$ cat src/rtl/ks_data_path_p.sv
// K&S datapath: PC, IR/decoder, register file, 8-op ALU, flag register, RAM address mux.
// Optional branch-and-link / return support is enabled by defining KS_LINK_EN.
package k_and_s_pkg;
   typedef enum logic [3:0] {
      I_NOP, I_LOAD, I_STORE, I_MOVE, I_ADD, I_SUB, I_AND, I_OR,
      I_BRANCH, I_BZERO, I_BNEG, I_BOV, I_BNOV, I_BNNEG, I_BNZERO, I_HALT
   } decoded_instruction_type;
endpackage

module ks_data_path_p
   import k_and_s_pkg::*;
#(
   parameter int DATA_W = 16,
   parameter int ADDR_W = 5,
   parameter int NREGS  = 4
) (
   input  logic                    clk,
   input  logic                    rst,
`ifdef KS_LINK_EN
   input  logic                    link,
   input  logic                    ret,
`endif
   input  logic                    branch,
   input  logic                    pc_enable,
   input  logic                    ir_enable,
   input  logic                    addr_sel,
   input  logic                    c_sel,
   input  logic [2:0]              operation,
   input  logic                    write_reg_enable,
   input  logic                    flags_reg_enable,
   output decoded_instruction_type decoded_instruction,
   output logic                    zero_op,
   output logic                    neg_op,
   output logic                    unsigned_overflow,
   output logic                    signed_overflow,
   output logic [ADDR_W-1:0]       ram_addr,
   output logic [DATA_W-1:0]       data_out,
   input  logic [DATA_W-1:0]       data_in
);
   localparam int RW = $clog2(NREGS);

   logic [ADDR_W-1:0] pc_q, pc_d, mem_addr;
   logic [DATA_W-1:0] ir_q, ir_d;
   logic [DATA_W-1:0] regs_q [NREGS];
   logic [DATA_W-1:0] regs_d [NREGS];
   logic              zero_q, zero_d, neg_q, neg_d, uovf_q, uovf_d, sovf_q, sovf_d;
   logic [RW-1:0]     a_addr, b_addr, c_addr;
   logic [DATA_W-1:0] bus_a, bus_b, bus_c, alu_res;
   logic [DATA_W:0]   sum;
   logic              alu_c, alu_v;
   logic [7:0]        opcode;
   logic              ir_bits_unused;
`ifdef KS_LINK_EN
   logic [ADDR_W-1:0] link_q, link_d;
`endif

   always_comb begin
      decoded_instruction = I_NOP;
      a_addr              = '0;
      b_addr              = '0;
      c_addr              = '0;
      mem_addr            = '0;
      opcode              = ir_q[DATA_W-1 -: 8];
      ir_bits_unused      = ^ir_q;
      case (opcode)
         8'h81: begin decoded_instruction = I_LOAD;  c_addr = ir_q[ADDR_W +: RW]; mem_addr = ir_q[ADDR_W-1:0]; end
         8'h82: begin decoded_instruction = I_STORE; a_addr = ir_q[ADDR_W +: RW]; mem_addr = ir_q[ADDR_W-1:0]; end
         8'h91: begin
            decoded_instruction = I_MOVE;
            c_addr = ir_q[RW +: RW];
            a_addr = ir_q[0 +: RW];
            b_addr = ir_q[0 +: RW];
         end
         8'hA1, 8'hA2, 8'hA3, 8'hA4: begin
            case (opcode[2:0])
               3'd1:    decoded_instruction = I_ADD;
               3'd2:    decoded_instruction = I_SUB;
               3'd3:    decoded_instruction = I_AND;
               default: decoded_instruction = I_OR;
            endcase
            a_addr = ir_q[0 +: RW];
            b_addr = ir_q[RW +: RW];
            c_addr = ir_q[2*RW +: RW];
         end
         8'h01: begin decoded_instruction = I_BRANCH; mem_addr = ir_q[ADDR_W-1:0]; end
         8'h02: begin decoded_instruction = I_BZERO;  mem_addr = ir_q[ADDR_W-1:0]; end
         8'h03: begin decoded_instruction = I_BNEG;   mem_addr = ir_q[ADDR_W-1:0]; end
         8'h05: begin decoded_instruction = I_BOV;    mem_addr = ir_q[ADDR_W-1:0]; end
         8'h06: begin decoded_instruction = I_BNOV;   mem_addr = ir_q[ADDR_W-1:0]; end
         8'h0A: begin decoded_instruction = I_BNNEG;  mem_addr = ir_q[ADDR_W-1:0]; end
         8'h0B: begin decoded_instruction = I_BNZERO; mem_addr = ir_q[ADDR_W-1:0]; end
         8'hFF: decoded_instruction = I_HALT;
         default: ;
      endcase
   end

   always_comb begin
      bus_a   = regs_q[a_addr];
      bus_b   = regs_q[b_addr];
      sum     = '0;
      alu_res = '0;
      alu_c   = 1'b0;
      alu_v   = 1'b0;
      case (operation)
         3'b000: alu_res = bus_a | bus_b;
         3'b001: begin
            sum     = {1'b0, bus_a} + {1'b0, bus_b};
            alu_res = sum[DATA_W-1:0];
            alu_c   = sum[DATA_W];
            // carry into the MSB recovered from the MSB sum bit and its operands
            alu_v   = (sum[DATA_W-1] ^ bus_a[DATA_W-1] ^ bus_b[DATA_W-1]) ^ sum[DATA_W];
         end
         3'b010: begin
            sum     = {1'b0, bus_a} + {1'b0, ~bus_b} + (DATA_W+1)'(1);
            alu_res = sum[DATA_W-1:0];
            alu_c   = sum[DATA_W];
            alu_v   = (sum[DATA_W-1] ^ bus_a[DATA_W-1] ^ ~bus_b[DATA_W-1]) ^ sum[DATA_W];
         end
         3'b011: alu_res = bus_a & bus_b;
         3'b100: alu_res = bus_a ^ bus_b;
         3'b101: begin
            alu_res = {bus_a[DATA_W-2:0], 1'b0};
            alu_c   = bus_a[DATA_W-1];
            alu_v   = bus_a[DATA_W-1] ^ bus_a[DATA_W-2];
         end
         3'b110: begin
            alu_res = {1'b0, bus_a[DATA_W-1:1]};
            alu_c   = bus_a[0];
         end
         default: alu_res = bus_a;
      endcase
   end

   always_comb begin
      bus_c    = c_sel ? alu_res : data_in;
      ram_addr = addr_sel ? mem_addr : pc_q;
      data_out = bus_a;
      pc_d     = pc_q;
`ifdef KS_LINK_EN
      link_d   = link_q;
      if (pc_enable) begin
         if (ret) begin
            pc_d = link_q;
         end else if (branch) begin
            pc_d = mem_addr;
            if (link) link_d = pc_q + ADDR_W'(1);
         end else begin
            pc_d = pc_q + ADDR_W'(1);
         end
      end
`else
      if (pc_enable) pc_d = branch ? mem_addr : pc_q + ADDR_W'(1);
`endif
      ir_d = ir_enable ? data_in : ir_q;
      regs_d = regs_q;
      if (write_reg_enable) regs_d[c_addr] = bus_c;
      zero_d = zero_q;
      neg_d  = neg_q;
      uovf_d = uovf_q;
      sovf_d = sovf_q;
      if (flags_reg_enable) begin
         zero_d = (alu_res == '0);
         neg_d  = alu_res[DATA_W-1];
         uovf_d = alu_c;
         sovf_d = alu_v;
      end
   end

   always_ff @(posedge clk or posedge rst) begin
      if (rst) begin
         pc_q   <= '0;
         ir_q   <= '0;
         regs_q <= '{default: '0};
         zero_q <= 1'b0;
         neg_q  <= 1'b0;
         uovf_q <= 1'b0;
         sovf_q <= 1'b0;
`ifdef KS_LINK_EN
         link_q <= '0;
`endif
      end else begin
         pc_q   <= pc_d;
         ir_q   <= ir_d;
         regs_q <= regs_d;
         zero_q <= zero_d;
         neg_q  <= neg_d;
         uovf_q <= uovf_d;
         sovf_q <= sovf_d;
`ifdef KS_LINK_EN
         link_q <= link_d;
`endif
      end
   end

   assign zero_op           = zero_q;
   assign neg_op            = neg_q;
   assign unsigned_overflow = uovf_q;
   assign signed_overflow   = sovf_q;

endmodule

$ cat config.mk
export PLATFORM = asap7
export DESIGN_NAME = ks_data_path_p
export DESIGN_NICKNAME = d
export VERILOG_FILES = /design/src/rtl/ks_data_path_p.sv
export SDC_FILE = /design/constraint.sdc
export NUM_CORES = 1
export LEC_CHECK = 0
export ABC_AREA = 1
export BUFFER_PORTS_ARGS = -buffer_cell BUFx3_ASAP7_75t_R
export CORE_ASPECT_RATIO = 0.7
export CORE_MARGIN = 2.5
export CORE_UTILIZATION = 57
export CORNER = WC
export CTS_CLUSTER_DIAMETER = 5
export DETAILED_ROUTE_END_ITERATION = 8
export GPL_ROUTABILITY_DRIVEN = 1
export PLACE_DENSITY = 0.8
export SLEW_MARGIN = 20
export SYNTH_ARGS = -nofsm -noshare
export SYNTH_HDL_FRONTEND = slang
export SYNTH_SLANG_ARGS = --single-unit
export TNS_END_PERCENT = 50
$ cat constraint.sdc
# times in ps, capacitances in fF
create_clock -name clk -period 990 [get_ports clk]
set_input_delay 148.5 -clock clk [delete_from_list [all_inputs] [get_ports clk]]
set_output_delay 148.5 -clock clk [all_outputs]
set_load 5 [all_outputs]
==> impl_metrics.tcl, run 1 <==
set metrics [dict create \
    dp_hpwl_um 3110 \
    synthTopCellsByArea "DFFASRHQNx1, NOR2x1, AOI21x1" \
    drive_above_1_share_pct 32.3 \
    syn2layout_area_growth_pct 22.2 \
    worst_ir_drop_vdd_mv 0.830 \
    fin_skew_ps 9.66 \
    ioPinCount 57 \
    crit_required_ps 1063 \
    finalSetupViolCount 6 \
    power_density_nw_per_um2 2540 \
    routedWlPerCell_um 2.27 \
    setup_ws_ps -44.9 \
    fp.dieH_um 18.4 \
    synthFlopType "DFFASRHQNx1" \
    path_max_fanout 8 \
    clk_pin_slew_ps 38 \
    synth_warnings 1 \
    grt_max_degree 54 \
    min_path_type "in2reg" \
    cts_tree "done" \
    slew_violations 0 \
    p_clk_share_pct 11.8 \
    intPower_uw 233 \
    core_area_um2 247 \
    slew_headroom_pct 24.7 \
    critPathKind "reg2reg" \
    drt_iter0_drc 234 \
    synth_top_cell_by_area "DFFASRHQNx1" \
    cp-start-kind "flip-flop" \
    globalplace.congestion 0.621 \
    netlist_area_um2 146 \
    route.detailed.drc 0 \
    final_hold_viol_count 0 \
    max_freq_mhz 966 \
    num_vias 12900 \
    grt_pass1_wl_um 5960 \
    grtUsageTotal_pct 10.3 \
    status "finished, violations left" \
    wl_m3_um 1910 \
    die_area_um2 444 \
    fin_area_um2 179 \
    die_x_um 24.1 \
    wl_m2_um 1310 \
    maxCapViolCount 0 \
    seqPwrFrac_pct 20.3 \
    clockBufferDepth 2 \
    grt_overflow 0 \
    yosys_register_bits 88 \
    min_period_ps 1035 \
    pwr-share-comb_pct 67.9 \
    clock_latency_ps 100 \
    rows 48 \
    tightestPinTransition_ps 241 \
    wirelength_um 3940 \
    clock-sinks 88 \
    first_pass_iters 4 \
    p_leak_uw 2.00 \
    cts_made_buffers 9 \
    m4_usage_pct 3.09 \
    critPathMaxStageDelay_ps 123 \
    period_share_pct 105 \
    seq_area_frac_synth_pct 22.8 \
    power.switching_uw 218 \
    synth_top_area_share_pct 22.8 \
    initial_core_util_pct 59.1 \
    portBuffers 56 \
    dp_slack_ps -37.5 \
    fillCellCount 1215 \
    grt-busiest-layer "M2" \
    syn_area_per_cell_um2 0.115 \
    arrival_ps 1108 \
    dpl-instance-area_um2 169 \
    worst_setup_path_end_kind "flip-flop" \
    n_antenna_cell 0 \
    grtUsagem3_pct 20.7 \
    cts-htree-levels 3 \
    routed-wl-m4_um 646 \
    finalSetupTns_ps -194 \
    viasPerCell 7.39 \
    p_sw_share_pct 48.1 \
    grt_pass1_vias 11300 \
    synthArstFlopShare_pct 100 \
    ctsHoldBuffers 0 \
    slowest_stage "DFFASRHQNx1" \
    ys_types 44 \
    ant_nets 0 \
    nets 1669 \
    violations "setup timing" \
    root_buffer "BUFx4" \
    grtUsagem2_pct 24.8 \
    netlist_instances 1274 \
    rsz0062_at_grt "yes" \
]
worst paths after layout:
kind / start / cells past startpoint / slack, ps / endpoint
worst min register to register: pc_q[4]$_DFFE_PP0P_ / 1 / 93 / pc_q[4]$_DFFE_PP0P_
worst max register to register: ir_q[10]$_DFFE_PP0P_ / 27 / -45 / regs_q[31]$_DFFE_PP0P_
worst min-delay path: pc_enable / 2 / 68 / pc_q[1]$_DFFE_PP0P_
min in group asynchronous: rst / 2 / 85 / ir_q[9]$_DFFE_PP0P_
max in group asynchronous: rst / 5 / 678 / regs_q[56]$_DFFE_PP0P_
worst max-delay path: ir_q[10]$_DFFE_PP0P_ / 27 / -45 / regs_q[31]$_DFFE_PP0P_
what timing repair did:
| item | 4_1_cts | 5_1_grt |
|---|---|---|
| setup endpoints to repair | 6 | 29 |
| cloned | 4 | 0 |
| gates resized for setup | 22 | 24 |
| pin swaps | 28 | 47 |
| hold endpoints to repair | 0 | 0 |
| setup buffers | 39 | 20 |
metal layers:
metal	vias to the layer above	share of wire, %
M4	90	16
M3	1167	49
M1	4762	-
M7	-	0
M6	0	0.025
M5	2	1.8
M2	6833	33
power by group through the flow:
stage	Combinational, uW	Clock (uW)	Sequential (uW)
6_report	308	53.6	92.2
5_1_grt	320	56.3	92.8
4_1_cts	298	53.4	91.6
3_5_place_dp	292	0	93.2
3_3_place_gp	288	0	93.0
2_1_floorplan	225	0	91.9
worst max-delay path, delay by kind of cell, from the launching register on:
kind / cells / cell delay, ps
XOR/XNOR: 1 / 63
flip-flops: 1 / 123
AO/OA/AOI/OAI: 9 / 307
AND/OR/NAND/NOR: 10 / 250
adder cells (fa/ha/maj): 1 / 70
buffers and inverters: 6 / 189
synthesized netlist by cell type, types with 6 or more instances:
cell type,number
BUFx3,8
INVx1,153
BUFx2,24
OAI22x1,9
XOR2x2,17
AO22x1,8
OR3x1,14
NOR3x1,9
AOI21x1,146
AND2x2,72
NAND3x1,26
NOR2x1,215
OAI21x1,84
NAND2x2,17
AND3x1,19
INVx2,14
AO21x1,90
OA21x2,15
NOR2x2,14
NAND2x1,167
BUFx6f,10
AOI22x1,6
DFFASRHQNx1,88
logic make-up (layout without fill, tap and decap cells):
group                      after synthesis  after routing  synth area share [%]
other                                    1             88                0.0299
and+or+nand+nor                        567            567                  37.2
xor gates and xnor gates                20             20                  2.20
adders and majority gates                6              6                 0.689
DFF                                     88             88                  22.8
buffers and inverters                  214            496                  8.17
AOI/OAI and AO/OA                      378            378                  28.9
registers in the layout, summed over array words and instances (netlist names):
signal and cells:
signed_overflow 1, pc_q 5, neg_op 1, zero_op 1, regs_q 64, ir_q 15, unsigned_overflow 1
final cells by class:
class / count / area [um^2] / share of cell area (%)
multi-input combinational: 971 / 103 / 57.5
sequential: 88 / 33.4 / 18.7
timing repair buffer: 311 / 26.2 / 14.7
inverter: 169 / 7.79 / 4.36
tie: 88 / 3.85 / 2.16
tap: 96 / 2.80 / 1.57
clock buffer: 15 / 1.79 / 1.00
clock inverter: 1 / 0.0875 / 0.0490
placed cells by master, fill, tap and decap left out, types with 4 or more instances in the layout:
cell / netlist / final
NOR2x1: 215 / 199
BUFx2: 24 / 190
NAND2x1: 167 / 158
INVx1: 153 / 148
AOI21x1: 146 / 146
BUFx3: 8 / 94
AO21x1: 90 / 89
DFFASRHQNx1: 88 / 88
TIEHIx1: 1 / 88
OAI21x1: 84 / 84
AND2x2: 72 / 70
NOR2x2: 14 / 30
NAND2x2: 17 / 26
NAND3x1: 26 / 26
BUFx6f: 10 / 21
AND3x1: 19 / 19
INVx2: 14 / 17
XOR2x2: 17 / 17
OA21x2: 15 / 15
OR3x1: 14 / 14
OAI22x1: 9 / 9
BUFx4: 0 / 9
AO22x1: 8 / 8
NOR3x1: 9 / 7
AOI22x1: 6 / 6
AO221x1: 5 / 5
AO21x2: 4 / 5
AND2x4: 2 / 4
OR5x1: 4 / 4
BUFx4f: 1 / 4
metrics by stage:
step           util [%]  total power [uW]  hold WS [ps]  instances
2_1_floorplan         -               317          87.6       1361
5_1_grt            72.3               469          61.4       1739
6_report           72.3               454          68.3       1739
3_3_place_gp       68.5               381          92.2       1658
4_1_cts            71.0               443          65.7       1717
3_5_place_dp       68.5               385          93.7       1658
Note: power is estimated with default switching activity, not from simulation.
==> inputs of run 2 (changes only) <==
Settings changed: CORE_UTILIZATION 57 to 63, GPL_TIMING_DRIVEN set to 0, PLACE_DENSITY 0.8 to 0.84.
Clock period 990 ps to 1085 ps, I/O delays scaled along.
==> run 2 against run 1 <==
Effect of this change:
- the flow now finishes without violations
- setup slack improved by 48 ps
- design area fell by 2.2%
- clock power fell by 11%
- sequential power fell by 10%
- combinational power fell by 12%
- worst hold slack improved by 6.4 ps
- maximum frequency fell by 4.3%
- cell count fell by 4.5%
- via count rose by 1.7%
- global-route usage rose by 1.2 points
- total power fell by 12%
- highest routed layer unchanged
- sequential cell count did not move
==> impl_metrics.tcl, run 2 (synthesized netlist as in run 1, its figures left out) <==
set metrics [dict create \
    status "finished clean" \
    clock-sinks 88 \
    r2r_setup_slack_ps 3 \
    setup_ws_ps 3.31 \
    die_area_um2 412 \
    core_area_um2 225 \
    reg2reg_from "ir_q[14]$_DFFE_PP0P_" \
    finalPower_uw 401 \
    routedWlPerCell_um 2.53 \
    cts_tree "done" \
    maxCapViolCount 0 \
    grt_overflow 0 \
    worst_ir_drop_vdd_mv 0.808 \
    instances_no_fill 1661 \
    tightestPinTransition_ps 216 \
    largest_reg_flops 64 \
    dp_hpwl_um 3090 \
    initial_core_util_pct 64.8 \
    dp_slack_ps -136 \
    rows 46 \
    die_x_um 23.2 \
    clock_latency_ps 101 \
    worst_setup_path_end_kind "flip-flop" \
    min_period_ps 1082 \
    dpl.cell_count 1509 \
    n_antenna_cell 0 \
    cts_made_buffers 9 \
    max_freq_mhz 924 \
    grtUsageTotal_pct 11.5 \
    critPathKind "reg2reg" \
    finalSetupViolCount 0 \
    first_pass_iters 4 \
    route.detailed.drc 0 \
    globalplace.congestion 0.625 \
    grt_pass1_vias 11000 \
    root_buffer "BUFx4" \
    grt_max_degree 33 \
    critPathMaxStageDelay_ps 121 \
    largest-register "regs_q" \
    slowest_stage "DFFASRHQNx1" \
    ioPinCount 57 \
    r2r_end "regs_q[63]$_DFFE_PP0P_" \
    p_leak_uw 1.94 \
    reg.largest.list "regs_q x64, ir_q x15, pc_q x5" \
    ctsHoldBuffers 0 \
    wirelength_um 4200 \
    drt_iter0_drc 272 \
    drive_above_1_share_pct 30.0 \
    path_max_fanout 4 \
    syn2layout_area_growth_pct 19.5 \
    viasPerCell 7.87 \
    min_path_type "in2async" \
    period_share_pct 99.7 \
    reg2reg_depth 27 \
    nets 1595 \
    layout_common_cells "NOR2x1, NAND2x1, AOI21x1, INVx1, BUFx2" \
    cp-start-kind "flip-flop" \
    arrival_ps 1153 \
    clockBufferDepth 2 \
    fp.dieH_um 17.7 \
    num_vias 13100 \
    slew_headroom_pct 32.6 \
    final_hold_viol_count 0 \
    fillCellCount 1066 \
    rsz0062_at_grt "yes" \
    crit_required_ps 1157 \
    cts-htree-levels 3 \
    power_density_nw_per_um2 2290 \
    slew_violations 0 \
    fin_util_pct 77.5 \
    ant_nets 0 \
    portBuffers 54 \
    clk_pin_slew_ps 40 \
    grt_pass1_wl_um 6030 \
    fin_skew_ps 8.38 \
    mostFrequentLayoutCell "NOR2x1" \
]
==> run 2: worst max-delay path by stage <==
stage,cells past startpoint,endpoint,start,slack (ps)
floorplan,28,regs_q[63]$_DFFE_PP0P_,ir_q[14]$_DFFE_PP0P_,1
global placement,28,regs_q[63]$_DFFE_PP0P_,ir_q[14]$_DFFE_PP0P_,-118
detailed placement,28,regs_q[63]$_DFFE_PP0P_,ir_q[14]$_DFFE_PP0P_,-136
CTS,28,regs_q[63]$_DFFE_PP0P_,ir_q[13]$_DFFE_PP0P_,2
global route,29,regs_q[31]$_DFFE_PP0P_,ir_q[11]$_DFFE_PP0P_,-21
finish,27,regs_q[63]$_DFFE_PP0P_,ir_q[14]$_DFFE_PP0P_,3
==> run 2: power by group <==
group	leakage [uW]	total, uW	switching, uW	internal (uW)
sequential	0.199	82.9	8.21	74.5
clock	0.0318	47.9	25.9	21.9
combinational	1.71	270	165	103
total	1.94	401	199	199
==> run 2: final cells by class <==
| type | instances | area, um^2 | share of cell area (%) |
|---|---|---|---|
| clock buffer | 13 | 1.57 | 0.902 |
| tap | 92 | 2.68 | 1.54 |
| buffer | 45 | 4.87 | 2.79 |
| tie | 88 | 3.85 | 2.21 |
| sequential | 88 | 33.4 | 19.1 |
| inverter | 169 | 7.87 | 4.51 |
| timing repair buffer | 192 | 16.4 | 9.42 |
| multi-input combinational | 971 | 104 | 59.4 |
| clock inverter | 3 | 0.262 | 0.150 |
==> run 2: per-stage QoR <==
step / hold WS (ps) / area [um^2] / setup TNS (ps)
after floorplan: 87.6 / 150 / 0
after global placement: 93.2 / 157 / -603
after detailed placement: 93.3 / 158 / -726
after CTS: 75.6 / 167 / 0
after global routing: 69.6 / 175 / -50.5
final: 74.7 / 175 / 0
==> run 2: timing repair <==
action                                  CTS  global route
pin swaps                                38            69
resized for setup                        39            54
endpoints found under the setup margin    7             6
setup buffers                            70            63
cloned                                    2             1
==> run 2: worst max-delay path: cells and delay by family (launching register included) <==
kind / cells / cell delay [ps]
compound gates: 9 / 353
buf+inv: 5 / 141
simple gates: 12 / 357
fa+ha+maj: 1 / 70
flops: 1 / 121
==> run 2: routing by layer <==
| layer | up-vias | wire length, um | part of all wire, % | GRT usage (%) |
|---|---|---|---|---|
| M1 | 4610 | - | - | - |
| M2 | 6912 | 1340 | 32 | 27.9 |
| M3 | 1400 | 1950 | 47 | 21.6 |
| M4 | 139 | 793 | 19 | 4.79 |
| M5 | 6 | 104 | 2.5 | 1.88 |
| M6 | 0 | 6 | 0.14 | 0 |
| M7 | - | 0 | 0 | 0 |
